File: config.mk
export PLATFORM = ihp-sg13g2
export DESIGN_NAME = fx_chain_ctrl
export DESIGN_NICKNAME = d
export VERILOG_FILES = /design/src/rtl/fx_chain_ctrl.sv
export SDC_FILE = /design/constraint.sdc
export NUM_CORES = 1
export LEC_CHECK = 0
export ABC_AREA = 1
export BUFFER_PORTS_ARGS = -buffer_cell sg13g2_buf_2
export CORE_AREA = 20 20 194 111
export CTS_BUF_LIST = sg13g2_buf_8 sg13g2_buf_16
export DETAILED_ROUTE_END_ITERATION = 16
export DIE_AREA = 0 0 214 131
export PLACE_DENSITY = 0.72
export SLEW_MARGIN = 10
export SYNTH_ARGS = -nofsm -noshare
export SYNTH_HDL_FRONTEND = slang
export SYNTH_SLANG_ARGS = --single-unit
File: constraint.sdc
create_clock -name clk -period 1.15 [get_ports clk]
set_input_delay 0.115 -clock clk [delete_from_list [all_inputs] [get_ports clk]]
set_output_delay 0.115 -clock clk [all_outputs]
set_load 0.03 [all_outputs]
File: src/rtl/fx_chain_ctrl.sv
// fx_chain_ctrl: serial chain of N_FX bypassable effect stages with debounced slider selection.
// Define FX_XFADE_EN for per-sample gain ramps; left undefined, gains switch hard on the next VALID.
`default_nettype none

module fx_chain_ctrl #(
  parameter int N_FX       = 4,
  parameter int W          = 16,
  parameter int RAMP_BITS  = 6,
  parameter int STABLE_CYC = 1024
) (
  input  logic                         clk,
  input  logic                         RESET,
  input  logic                         VALID,
  input  logic signed [W-1:0]          dry_in,
  input  logic [N_FX*W-1:0]            fx_out,
  input  logic [11:0]                  sel_pot,
  input  logic                         pb_fall,
  output logic [N_FX*W-1:0]            fx_in,
  output logic signed [W-1:0]          chain_out,
  output logic [N_FX-1:0]              fx_on,
  output logic [$clog2(N_FX+1)-1:0]    sel,
  output logic [2*N_FX-1:0]            LED
);

  localparam int SEL_W = $clog2(N_FX + 1);
  localparam int CNT_W = $clog2(STABLE_CYC + 1);
  localparam int P     = W + RAMP_BITS + 2;
  localparam logic [RAMP_BITS:0] FULL = {1'b1, {RAMP_BITS{1'b0}}};

  logic [15:0]        zone_prod;
  logic [SEL_W-1:0]   zone;
  logic [SEL_W-1:0]   cand;
  logic [CNT_W-1:0]   cnt;
  logic [RAMP_BITS:0] g [N_FX];
  logic signed [W-1:0] s [N_FX];

  assign zone_prod = {4'b0, sel_pot} * 16'(N_FX + 1);
  assign zone      = SEL_W'(zone_prod >> 12);

  // sel commits on the edge after the counter reaches STABLE_CYC-1, even if the zone moves on that edge
  always_ff @(posedge clk) begin
    if (RESET) begin
      cand <= '0;
      cnt  <= '0;
      sel  <= '0;
    end else begin
      if (cnt == CNT_W'(STABLE_CYC - 1))
        sel <= cand;
      if (zone != cand) begin
        cand <= zone;
        cnt  <= '0;
      end else if (cnt != CNT_W'(STABLE_CYC)) begin
        cnt <= cnt + CNT_W'(1);
      end
    end
  end

  always_ff @(posedge clk) begin
    if (RESET) begin
      fx_on <= '0;
    end else begin
      for (int k = 0; k < N_FX; k++)
        if (pb_fall && sel == SEL_W'(k + 1))
          fx_on[k] <= ~fx_on[k];
    end
  end

  always_ff @(posedge clk) begin
    if (RESET) begin
      for (int k = 0; k < N_FX; k++)
        g[k] <= '0;
    end else if (VALID) begin
      for (int k = 0; k < N_FX; k++) begin
`ifdef FX_XFADE_EN
        if (fx_on[k] && g[k] != FULL)
          g[k] <= g[k] + 1'b1;
        else if (!fx_on[k] && g[k] != '0)
          g[k] <= g[k] - 1'b1;
`else
        g[k] <= fx_on[k] ? FULL : '0;
`endif
      end
    end
  end

  // Convex mix g*wet + (FULL-g)*dry always lands back inside W bits
  for (genvar k = 0; k < N_FX; k++) begin : g_stage
    logic signed [W-1:0] x;
    logic signed [W-1:0] y;
    logic signed [P-1:0] acc;

    if (k == 0) begin : g_head
      assign x = dry_in;
    end else begin : g_link
      assign x = s[k-1];
    end

    assign y   = fx_out[k*W +: W];
    assign acc = $signed({{(P-RAMP_BITS-1){1'b0}}, g[k]}) * P'(y)
               + $signed({{(P-RAMP_BITS-1){1'b0}}, FULL - g[k]}) * P'(x);
    assign s[k] = W'(acc >>> RAMP_BITS);
    assign fx_in[k*W +: W] = x;
  end

  always_ff @(posedge clk) begin
    if (RESET)
      chain_out <= '0;
    else if (VALID)
      chain_out <= s[N_FX-1];
  end

  always_ff @(posedge clk) begin
    if (RESET) begin
      LED <= '0;
    end else begin
      for (int k = 0; k < N_FX; k++) begin
        LED[2*k]   <= (sel == SEL_W'(k + 1));
        LED[2*k+1] <= (sel == SEL_W'(k + 1)) && fx_on[k];
      end
    end
  end

endmodule

`default_nettype wire

======== Word-level counts from Yosys, hierarchy flattened ========
Memory sizes are Yosys's and may differ from the RTL's.
Index checks and enable logic that the tools add are counted.
storage, ports and cells
  register bits ........................... 45
  bits in latches ......................... 0
  bits in writable memories ............... 28
  memory bits (read-only) ................. 0
  bits of input ports ..................... 96
  memories ................................ 1
memory list
  memory  words  width  rd ports  clocked after Yosys merged registers in  write ports  line  RTL
  g       4      7      4         0                                        4            34    logic [RAMP_BITS:0] g [N_FX];
cells by class
  add/subtract/negate cells ............... 9
  multipliers ............................. 9
  div/mod/pow operators ................... 0
  $lt $le $gt $ge ......................... 0
  eq/ne operators ......................... 7
  shifts and indexed selects .............. 0
  muxes and demuxes ....................... 13
  bitwise operators ....................... 8
  reductions and logical operators ........ 9
operator list
  kind                                                number
  multiplier 8 x 16 -> 22 bit                         8
  adder 22 bit                                        4
  2-to-1 mux 7 bit                                    8
  subtractor 7 bit, first input constant              4
  multiplier 12 x 3 -> 15 bit, second input constant  1
  adder 11 x 1 -> 11 bit, second input constant       1
  == test 11 x 10 -> 1 bit, second input constant     1
  != test 11 bit, second input constant               1
  logical AND 1 bit                                   8
  == test 3 x 2 -> 1 bit, second input constant       2
  2-to-1 mux 1 bit                                    5
  inverter 1 bit                                      4
  OR 1 bit                                            4
  == test 3 x 1 -> 1 bit, second input constant       1
  == test 3 bit, second input constant                1
  != test 3 bit                                       1
  OR reduction 2 bit                                  1

======== Logic depth before layout (Yosys ltp) ========
Gate-level depths: netlist of the first run.
An unclocked memory read counts as a cell.
  depth after elaboration ................. 10
  mapped depth ............................ 18
  gate-level depth less buffers ........... 17

======== Least setup slack after synthesis of the first run ========
No wires, ideal clock.
  kind .................................... reg2reg
  start ................................... mem g[0][6] (netlist bit)
  end ..................................... reg chain_out[15]
  library setup time ...................... 0.124 ns
  arrival ................................. 1.376 ns
  required time ........................... 1.026 ns
  slack ................................... -0.350 ns
  cell stages (with the launch flop) ...... 8
  buffers on the path ..................... 2
  cells stage by stage .................... dfrbpq_1 -> buf_2 -> buf_1 -> mux2_1 -> mux2_1 -> mux2_1 -> nor2_1 -> o21ai_1
RTL lines
  item                  line  RTL
  start, declared       34
  end signal, assigned  109   chain_out <= s[N_FX-1];
  end, declared         19    output logic signed [W-1:0] chain_out,

======== Final worst setup path of the first run ========
  start ................................... in sel_pot[6]
  end ..................................... reg cnt[1]
between the ends
  cells in the longest elaborated chain, start to end .. 3
ends and longest elaborated chain
  item                                 line  RTL
  start, declared                      16    input logic [11:0] sel_pot,
  multiplier 12 x 3 -> 15 bit          37    assign zone_prod = {4'b0, sel_pot} * 16'(N_FX + 1);
  != test 3 bit                        49    if (zone != cand) begin
  OR reduction 2 bit (no source line)  --
  end signal, assigned                 53    cnt <= cnt + CNT_W'(1);
  end, declared                        33    logic [CNT_W-1:0] cnt;
Every way passes these cells.
A chain may end at the register's enable or synchronous reset.

==> impl_metrics.ini, run 1 <==
[yosys]
postSynthCellCount = 397
synth_seq_area_share_pct = 40.32
avgSynthCellArea_um2 = 15.00
synthesis.area_mm2 = 0.005953
ys_seq_elements = 49
yosys_warnings = 1
ys.flop_type = dfrbpq_1
synth_cell_types = 27

[placement]
preCtsSetupSlack_ps = -351.0
routabilityCongestion = 0.5603
dp_hpwl_um = 15220
place_area_mm2 = 0.008406
io_buffer_count = 190

[pwr]
power_density_mw_per_mm2 = 450.1
ir_worst_vdd_mv = 19.53
p_leak_nw = 417.2

[cts]
clk_pin_slew_ps = 30
cts_buffers = 9
htree_levels = 3
cts_tree = done
clock_path_buffers = 2
cts-root-buf = buf_8
clk_latency_ps = 180
cts.sinks = 49
hold_buffers = 0

[timing]
slew_violations = 0
tightest_slew_ps = 229.7
drv_fanout = 0
max_freq_ghz = 0.7280
clock_skew_ps = 3.304
slew-limit-headroom_pct = 90.84
rsz0062_at_grt = yes
setup_viol = 33
hold_violations = 0
fin_crit_ps = 1374
timing.final.crit_share_pct = 119.5
fin_ws_ps = -223.7

[finish]
fill_cells = 719
drive_above_1_share_pct = 46.02
finalNetCount = 845
register_area_mm2 = 0.002404
diodes = 0
final_area_mm2 = 0.009863
area_delta_synth_final_pct = 65.68
multiInputGateArea_mm2 = 0.003271
final_util_pct = 65.29

[global_routing]
overflow = 0
grt_pass1_vias = 3908
grt_pass1_wl_um = 27950
antenna_found_initial = 0
track_usage_pct = 8.660
grt_max_degree = 9

[setup_path]
arrival_ps = 1420
crit_path_max_fanout = 5
critical_path_class = primary input to register
crit_chain = buf_2, xnor2_1, nand2_1, nor2b_2, nand2_2, nand2_2, nand2_2, nand2_2, nand2_2, nand3_1, buf_1, nand2_1, nand2_1, nor2b_2, nand2_2, buf_8, nor3_2
startpoint_type = primary input
cp_slowest_cell = xnor2_1
crit_top_cell = nand2_2
endpoint_kind = register
critPathRequiredTime_ps = 1200
max_stage_delay_ps = 120

[hold_path]
hp-class = primary input to register

[floorplanning]
io_pins = 191
die_x_um = 214
dieHeight_um = 131
dieArea_mm2 = 0.02803
initial_core_util_pct = 39.41
core_mm2 = 0.01511
taps = 0
rows = 23

[routing]
wl_per_cell_um = 26.53
ant_nets = 0
dr_total_vias = 3930
via_per_inst = 5.212
route.detailed.drc = 0
drtIter0Drc = 225
dr.pass1.iters = 4
wl_um = 20000

[outcome]
status = finished with violations
violations = negative setup slack

[flow_run]
cap_violations = 0
-- power by group --
part	internal, mW	switching, mW
Sequential	2.36	0.0160
Combinational	0.492	0.517
Clock	0.595	0.458
-- through the flow --
| step | hold slack, ps | power, mW | instances | setup TNS, ps |
|---|---|---|---|---|
| detailed placement | 282.9 | 3.181 | 666 | -4045 |
| global route | 155.8 | 4.587 | 754 | -5882 |
| floorplan | 252.6 | 2.864 | 445 | -1429 |
| global placement | 280.0 | 3.161 | 666 | -2351 |
| CTS | 147.1 | 4.351 | 744 | -2069 |
| finish | 158.1 | 4.440 | 754 | -3370 |
-- worst max-delay path, delay by kind of cell --
| kind | cells | cell delay [ps] |
|---|---|---|
| xor+xnor | 1 | 120 |
| buf+inv | 3 | 300 |
| simple gates | 13 | 890 |
-- synth_stat cells (2+ instances only) --
cell type / count / area, µm²
nand2_1: 52 / 377.4
dfrbpq_1: 49 / 2400
mux2_1: 48 / 870.9
o21ai_1: 43 / 390.1
nor2_1: 38 / 275.8
inv_1: 37 / 201.4
buf_1: 27 / 196.0
nor3_1: 17 / 154.2
xnor2_1: 16 / 232.2
a21oi_1: 13 / 117.9
nand2_2: 13 / 141.5
nor3_2: 11 / 179.6
nand3_1: 6 / 54.43
buf_8: 4 / 94.35
nor2b_1: 4 / 36.29
xor2_1: 4 / 58.06
nand2b_1: 2 / 18.14
nand4_1: 2 / 21.77
nor2_2: 2 / 21.77
nor2b_2: 2 / 25.40
-- layout make-up --
type                       count  share of cell area [%]
clock buffer                   9                   2.152
clock inverter                 7                  0.3863
inverter                      37                   2.116
multi-input combinational    278                   33.17
sequential                    49                   24.37
tie                           49                   3.606
timing repair buffer         325                   34.20
-- per-layer routing --
metal	up-vias	wire length [µm]	share of wire, %	global-route usage (%)
Metal2	1827	10990	55	21.76
Metal5	-	0	0	0
Metal4	0	585	2.9	0.09453
Metal1	1993	-	-	-
Metal3	110	8430	42	13.67
-- flip-flops by register name, summed over array words and instances (netlist names) --
| signal | count |
|---|---|
| sel | 3 |
| chain_out | 16 |
| g | 4 |
| LED | 8 |
| cnt | 11 |
| cand | 3 |
| fx_on | 4 |
-- worst paths after layout --
check	cells past startpoint	slack [ps]	to	start
max	17	-220	cnt[1]	sel_pot[6]
max reg2reg	12	-180	cnt[5]	cnt[1]
min	3	160	fx_on[1]	pb_fall
min reg2reg	2	300	g[2][6]	g[2][6]
-- kinds of logic (layout without fill, tap and decap cells) --
logic type / Yosys count / count (layout) / synth area share (%)
AOI/OAI and AO/OA: 57 / 57 / 8.778
xor gates and xnor gates: 20 / 20 / 4.877
buffers and inverters: 69 / 378 / 8.412
DFF: 49 / 49 / 40.32
muxes: 48 / 48 / 14.63
other: 1 / 49 / 0.1219
and+or+nand+nor: 153 / 153 / 22.86
-- placed cells by master (no fill, tap or decap), types with 6 or more instances in the layout --
| master | netlist | final |
|---|---|---|
| nor3_2 | 11 | 14 |
| dfrbpq_1 | 49 | 47 |
| nand2_1 | 52 | 41 |
| xnor2_1 | 16 | 16 |
| buf_2 | 1 | 176 |
| nor2_1 | 38 | 18 |
| a21oi_1 | 13 | 12 |
| nand2_2 | 13 | 24 |
| nor3_1 | 17 | 14 |
| buf_1 | 27 | 106 |
| buf_4 | 0 | 8 |
| mux2_2 | 0 | 48 |
| inv_1 | 37 | 40 |
| o21ai_1 | 43 | 43 |
| tiehi | 1 | 49 |
| nor2_2 | 2 | 22 |
| buf_8 | 4 | 41 |
| nand3_1 | 6 | 6 |
-- timing repair --
| action | 4_1_cts | 5_1_grt |
|---|---|---|
| setup buffers | 62 | 17 |
| pin swaps | 19 | 16 |
| setup endpoints to repair | 34 | 51 |
| resized for setup | 55 | 53 |
(Power assumes the default switching activity.)
==> run 2: changes to the inputs <==
--- a/config.mk
+++ b/config.mk
@@ -7,11 +7,11 @@
 export LEC_CHECK = 0
 export ABC_AREA = 1
 export BUFFER_PORTS_ARGS = -buffer_cell sg13g2_buf_2
-export CORE_AREA = 20 20 194 111
+export CORE_AREA = 20 20 188 108
 export CTS_BUF_LIST = sg13g2_buf_8 sg13g2_buf_16
 export DETAILED_ROUTE_END_ITERATION = 16
-export DIE_AREA = 0 0 214 131
-export PLACE_DENSITY = 0.72
+export DIE_AREA = 0 0 208 128
+export PLACE_DENSITY = 0.77
 export SLEW_MARGIN = 10
 export SYNTH_ARGS = -nofsm -noshare
 export SYNTH_HDL_FRONTEND = slang
==> run 2 against run 1 <==
Net effect:
- utilization up 3.3 points
- worst hold slack about the same
- the run still ends with negative setup slack unresolved
- final area down 3.1%
- critical path type unchanged
- clock power about the same
- maximum frequency up 11%
- sequential share of layout area up 0.79 points
==> impl_metrics.ini, run 2 (synthesis results as in run 1) <==
[outcome]
status = finished with violations
violations = negative setup slack

[timing]
hold_violations = 0
clock_skew_ps = 3.740
finalSetupTns_ps = -1427
drv_fanout = 0
setup_viol = 31
timing.final.crit_share_pct = 107.2
rsz0062_at_grt = yes
max_freq_ghz = 0.8115
slew-limit-headroom_pct = 85.24
fin_ws_ps = -82.35
slew_violations = 0
fin_crit_ps = 1232
tightest_slew_ps = 370.0
holdWs_ps = 158.4

[routing]
via_per_inst = 5.151
wl_per_cell_um = 25.50
dr_total_vias = 3745
drtIter0Drc = 208
ant_nets = 0
dr.pass1.iters = 4
route.detailed.drc = 0
wl_um = 18540

[global_routing]
overflow = 0
grt_pass1_vias = 3607
track_usage_pct = 8.585
grt_pass1_wl_um = 25570
antenna_found_initial = 0
grt_max_degree = 9

[pwr]
p_sw_mw = 0.9388
p_comb_share_pct = 21.6
internal_power_mw = 3.412
ir_worst_vdd_mv = 5.756
seq_power_share_pct = 54.6
clockPowerShare_pct = 23.7
p_leak_nw = 357.7
power_density_mw_per_mm2 = 455.1
fin_total_pwr_mw = 4.351
switching_share_pct = 21.58

[setup_path]
crit_path_max_fanout = 6
critPathRequiredTime_ps = 1200
arrival_ps = 1280
endpoint_kind = register
startpoint_type = primary input
critical_path_class = primary input to register

[floorplanning]
dieArea_mm2 = 0.02662
initial_core_util_pct = 42.73
io_pins = 191
rows = 22
taps = 0
dieHeight_um = 128
die_x_um = 208
core_mm2 = 0.01393

[finish]
final_common_cell = buf_2
diodes = 0
area_delta_synth_final_pct = 60.59
final_util_pct = 68.62
largest_reg_flops = 16
reg.largest.list = chain_out (16), cnt (11), LED (8)
final_area_mm2 = 0.009560
finalNetCount = 818
top_register = chain_out
final_cell_mix = 169 x buf_2, 86 x buf_1, 49 x tiehi, 49 x nand2_1, 48 x mux2_2
drive_above_1_share_pct = 44.57

[placement]
dp_hpwl_um = 13830
io_buffer_count = 190
place_area_mm2 = 0.008408
routabilityCongestion = 0.5215

[cts]
clk_pin_slew_ps = 30
cts.sinks = 49
cts_buffers = 9
cts_tree = done
clk_latency_ps = 180
clock_path_buffers = 2
cts-root-buf = buf_8
htree_levels = 3

[flow_run]
cap_violations = 0

[hold_path]
hp-class = primary input to register
[run 2: power by group through the flow]
stage                     sequential (mW)  clock, mW  combinational [mW]
final                                2.38       1.03               0.941
after global routing                 2.38       1.11                1.01
after CTS                            2.38       1.05               0.889
after detailed placement             2.40          0               0.771
after global placement               2.40          0               0.759
after floorplan                      2.42          0               0.440
[run 2: what timing repair did]
item | 4_1_cts | 5_1_grt
pin swaps | 19 | 13
resized for setup | 55 | 25
setup buffers | 33 | 16
endpoints found under the setup margin | 30 | 36
hold buffers | 0 | 0
[run 2: cell type report]
class	instances	area [µm²]
Clock buffer	9	212.3
Clock inverter	7	38.10
Fill cell	660	4371
Inverter	37	205.0
Multi-Input combinational cell	278	3215
Sequential cell	49	2406
Tie cell	49	355.6
Timing Repair Buffer	298	3128
[run 2: metal layers]
layer   vias up  wire length [µm]  track usage (%)
Metal3      131              7351            12.14
Metal2     1679             10440            23.30
Metal1     1935                 -                -
Metal5        -                 0                0
Metal4        0               748           0.3446
[run 2: stage by stage]
stage | setup WS, ps | std cells
after detailed placement | -243.2 | 662
after floorplan | -86.60 | 445
after CTS | -51.25 | 711
after global placement | -199.6 | 662
after global routing | -205.7 | 727
final | -82.35 | 727
[run 2: worst max-delay path, cell delays in order]
cell     delay [ps]
buf_16           60
xnor2_1         110
nand2_1          90
nand2_2          50
nand2_2          40
nand2_2          30
nand2_2          40
nand2_2          40
nand2_2          40
nand2_2          40
nand3_1         140
nand3_1          80
nand2_1          70
nor2b_2          60
nand2_2         100
buf_8           110
nor3_2           60
[run 2: path summary, 6_finish.rpt]
path / start / endpoint / slack, ps / depth (start not counted)
max: sel_pot[5] / cnt[4] / -80 / 17
min: pb_fall / fx_on[1] / 160 / 3
max reg2reg: g[0][6] / chain_out[11] / -80 / 8
min reg2reg: g[2][6] / g[2][6] / 290 / 2
==> run 3: changes to the inputs <==
--- a/config.mk
+++ b/config.mk
@@ -7,11 +7,11 @@
 export LEC_CHECK = 0
 export ABC_AREA = 1
 export BUFFER_PORTS_ARGS = -buffer_cell sg13g2_buf_2
-export CORE_AREA = 20 20 188 108
+export CORE_AREA = 20 20 173 100
 export CTS_BUF_LIST = sg13g2_buf_8 sg13g2_buf_16
 export DETAILED_ROUTE_END_ITERATION = 16
-export DIE_AREA = 0 0 208 128
-export PLACE_DENSITY = 0.77
+export DIE_AREA = 0 0 193 120
+export PLACE_DENSITY = 0.87
 export SLEW_MARGIN = 10
 export SYNTH_ARGS = -nofsm -noshare
 export SYNTH_HDL_FRONTEND = slang
==> constraint.sdc (replaced) <==
create_clock -name clk -period 1.5 [get_ports clk]
set_input_delay 0.15 -clock clk [delete_from_list [all_inputs] [get_ports clk]]
set_output_delay 0.15 -clock clk [all_outputs]
set_load 0.1 [all_outputs]
==> run 3 against run 2 <==
Net effect:
- the run now ends clean
- non-clock buffer count decreased by 85
- worst hold slack improved by 38 ps
- routed wire length decreased by 6.5%
- final area decreased by 7.7%
- first-iteration DRC count decreased by 32%
- via count decreased by 9.4%
- cell count decreased by 12%
- critical path depth decreased by 12
- critical path type is now register to primary output
- clock skew decreased by 1.9 ps
==> impl_metrics.ini, run 3 (synthesis results as in run 1) <==
[outcome]
status = finished clean

[flow_run]
cap_violations = 0

[finish]
final_cell_mix = 180 x buf_2, 51 x nand2_1, 49 x dfrbpq_1, 49 x tiehi, 48 x mux2_2
top_register = chain_out
drive_above_1_share_pct = 46.73
diodes = 0
largest_reg_flops = 16
final_common_cell = buf_2
area_delta_synth_final_pct = 48.28
finalNetCount = 733
final_cells = 642
final_area_mm2 = 0.008827
reg.largest.list = chain_out (16), cnt (11), LED (8)

[routing]
wl_metal3_um = 7062
dr_total_vias = 3393
wl_um = 17330
wl_metal2_um = 9609
drtIter0Drc = 142
route.metal4.wl_um = 630
route.detailed.drc = 0
dr.pass1.iters = 4
wl_per_cell_um = 26.99
via_per_inst = 5.285
ant_nets = 0

[setup_path]
endpoint_kind = primary output
arrival_ps = 1310
crit_path_max_fanout = 8
critPathRequiredTime_ps = 1350
startpoint_type = register
critical_path_class = register to primary output

[floorplanning]
die_x_um = 193
taps = 0
core_mm2 = 0.01154
dieHeight_um = 120
io_pins = 191
initial_core_util_pct = 51.59
rows = 20
dieArea_mm2 = 0.02316

[timing]
timing.final.crit_share_pct = 97.39
clock_skew_ps = 1.800
setup_viol = 0
hold_violations = 0
finalSetupTns_ps = 0
drv_fanout = 0
slew_violations = 0
max_freq_ghz = 0.6845
slew-limit-headroom_pct = 85.80
fin_crit_ps = 1461
tightest_slew_ps = 356.0

[placement]
io_buffer_count = 190
routabilityCongestion = 0.5175
place_inst = 624
place_area_mm2 = 0.008544
dp_hpwl_um = 14450

[pwr]
fin_total_pwr_mw = 3.529
ir_worst_vdd_mv = 3.298
p_leak_nw = 249.6
power_density_mw_per_mm2 = 399.7

[cts]
cts_tree = done
clk_latency_ps = 170
clock_path_buffers = 2
clk_pin_slew_ps = 30
cts-root-buf = buf_8
cts_buffers = 9
hold_buffers = 0
htree_levels = 3
cts.sinks = 49

[global_routing]
grt_busiest_layer = Metal2
grtUsagemetal2_pct = 26.03
grt_max_degree = 9
overflow = 0
metal3_usage_pct = 13.61
antenna_found_initial = 0
grt_util_metal4_pct = 0.5159
track_usage_pct = 9.632
grt_pass1_wl_um = 24790
grt_pass1_vias = 3335

[hold_path]
hp-class = primary input to register
==> run 3: changes by cell type in the layout (fill, tap and decap cells not counted), sizes merged <==
cell	previous run	this run
buf	307	222
==> run 3: layout make-up <==
class / count / area [µm²]
tie: 49 / 355.6
clock inverter: 7 / 38.10
multi-input combinational: 278 / 3182
timing repair buffer: 213 / 2435
clock buffer: 9 / 212.3
inverter: 37 / 203.2
fill: 487 / 2713
sequential: 49 / 2400
==> run 3: metal layers <==
metal	part of all wire (%)	vias up
Metal1	-	1761
Metal2	55	1534
Metal3	41	95
Metal4	3.6	3
Metal5	0.15	-
==> run 3: power by group <==
group,total (mW),internal (mW),switching [mW]
sequential,1.82,1.81,0.0114
clock,0.782,0.455,0.326
combinational,0.925,0.295,0.630
total,3.53,2.56,0.968
==> run 3: critical path: stages, from the launching register on <==
cell and delay [ps]:
dfrbpq_1 250, buf_4 180, mux2_2 200, mux2_2 150
mux2_2 150, buf_2 200
==> run 3: per-stage QoR <==
step                      util [%]  worst slack (ps)  hold slack, ps
after floorplan                  -            -86.94           267.9
after global placement       74.04             85.31           277.1
after detailed placement     74.04             12.48           287.0
after CTS                    76.21             21.97           185.9
after global routing         76.49            -9.489           201.2
final                        76.49             39.12           196.8
==> run 3: what timing repair did <==
item / in CTS / in global routing
setup buffers: 0 / 2
hold endpoints to repair: 0 / 0
endpoints found under the setup margin: 0 / 6
gates resized for setup: 0 / 4
==> run 3: final timing paths <==
| kind | slack (ps) | to | cells after the start | from |
|---|---|---|---|---|
| worst min register to register | 290 | chain_out[12] | 2 | chain_out[12] |
| worst max register to register | 80 | sel[1] | 11 | cnt[0] |
| worst min-delay path | 200 | fx_on[1] | 3 | pb_fall |
| worst max-delay path | 40 | fx_in[62] | 5 | g[0][6] |
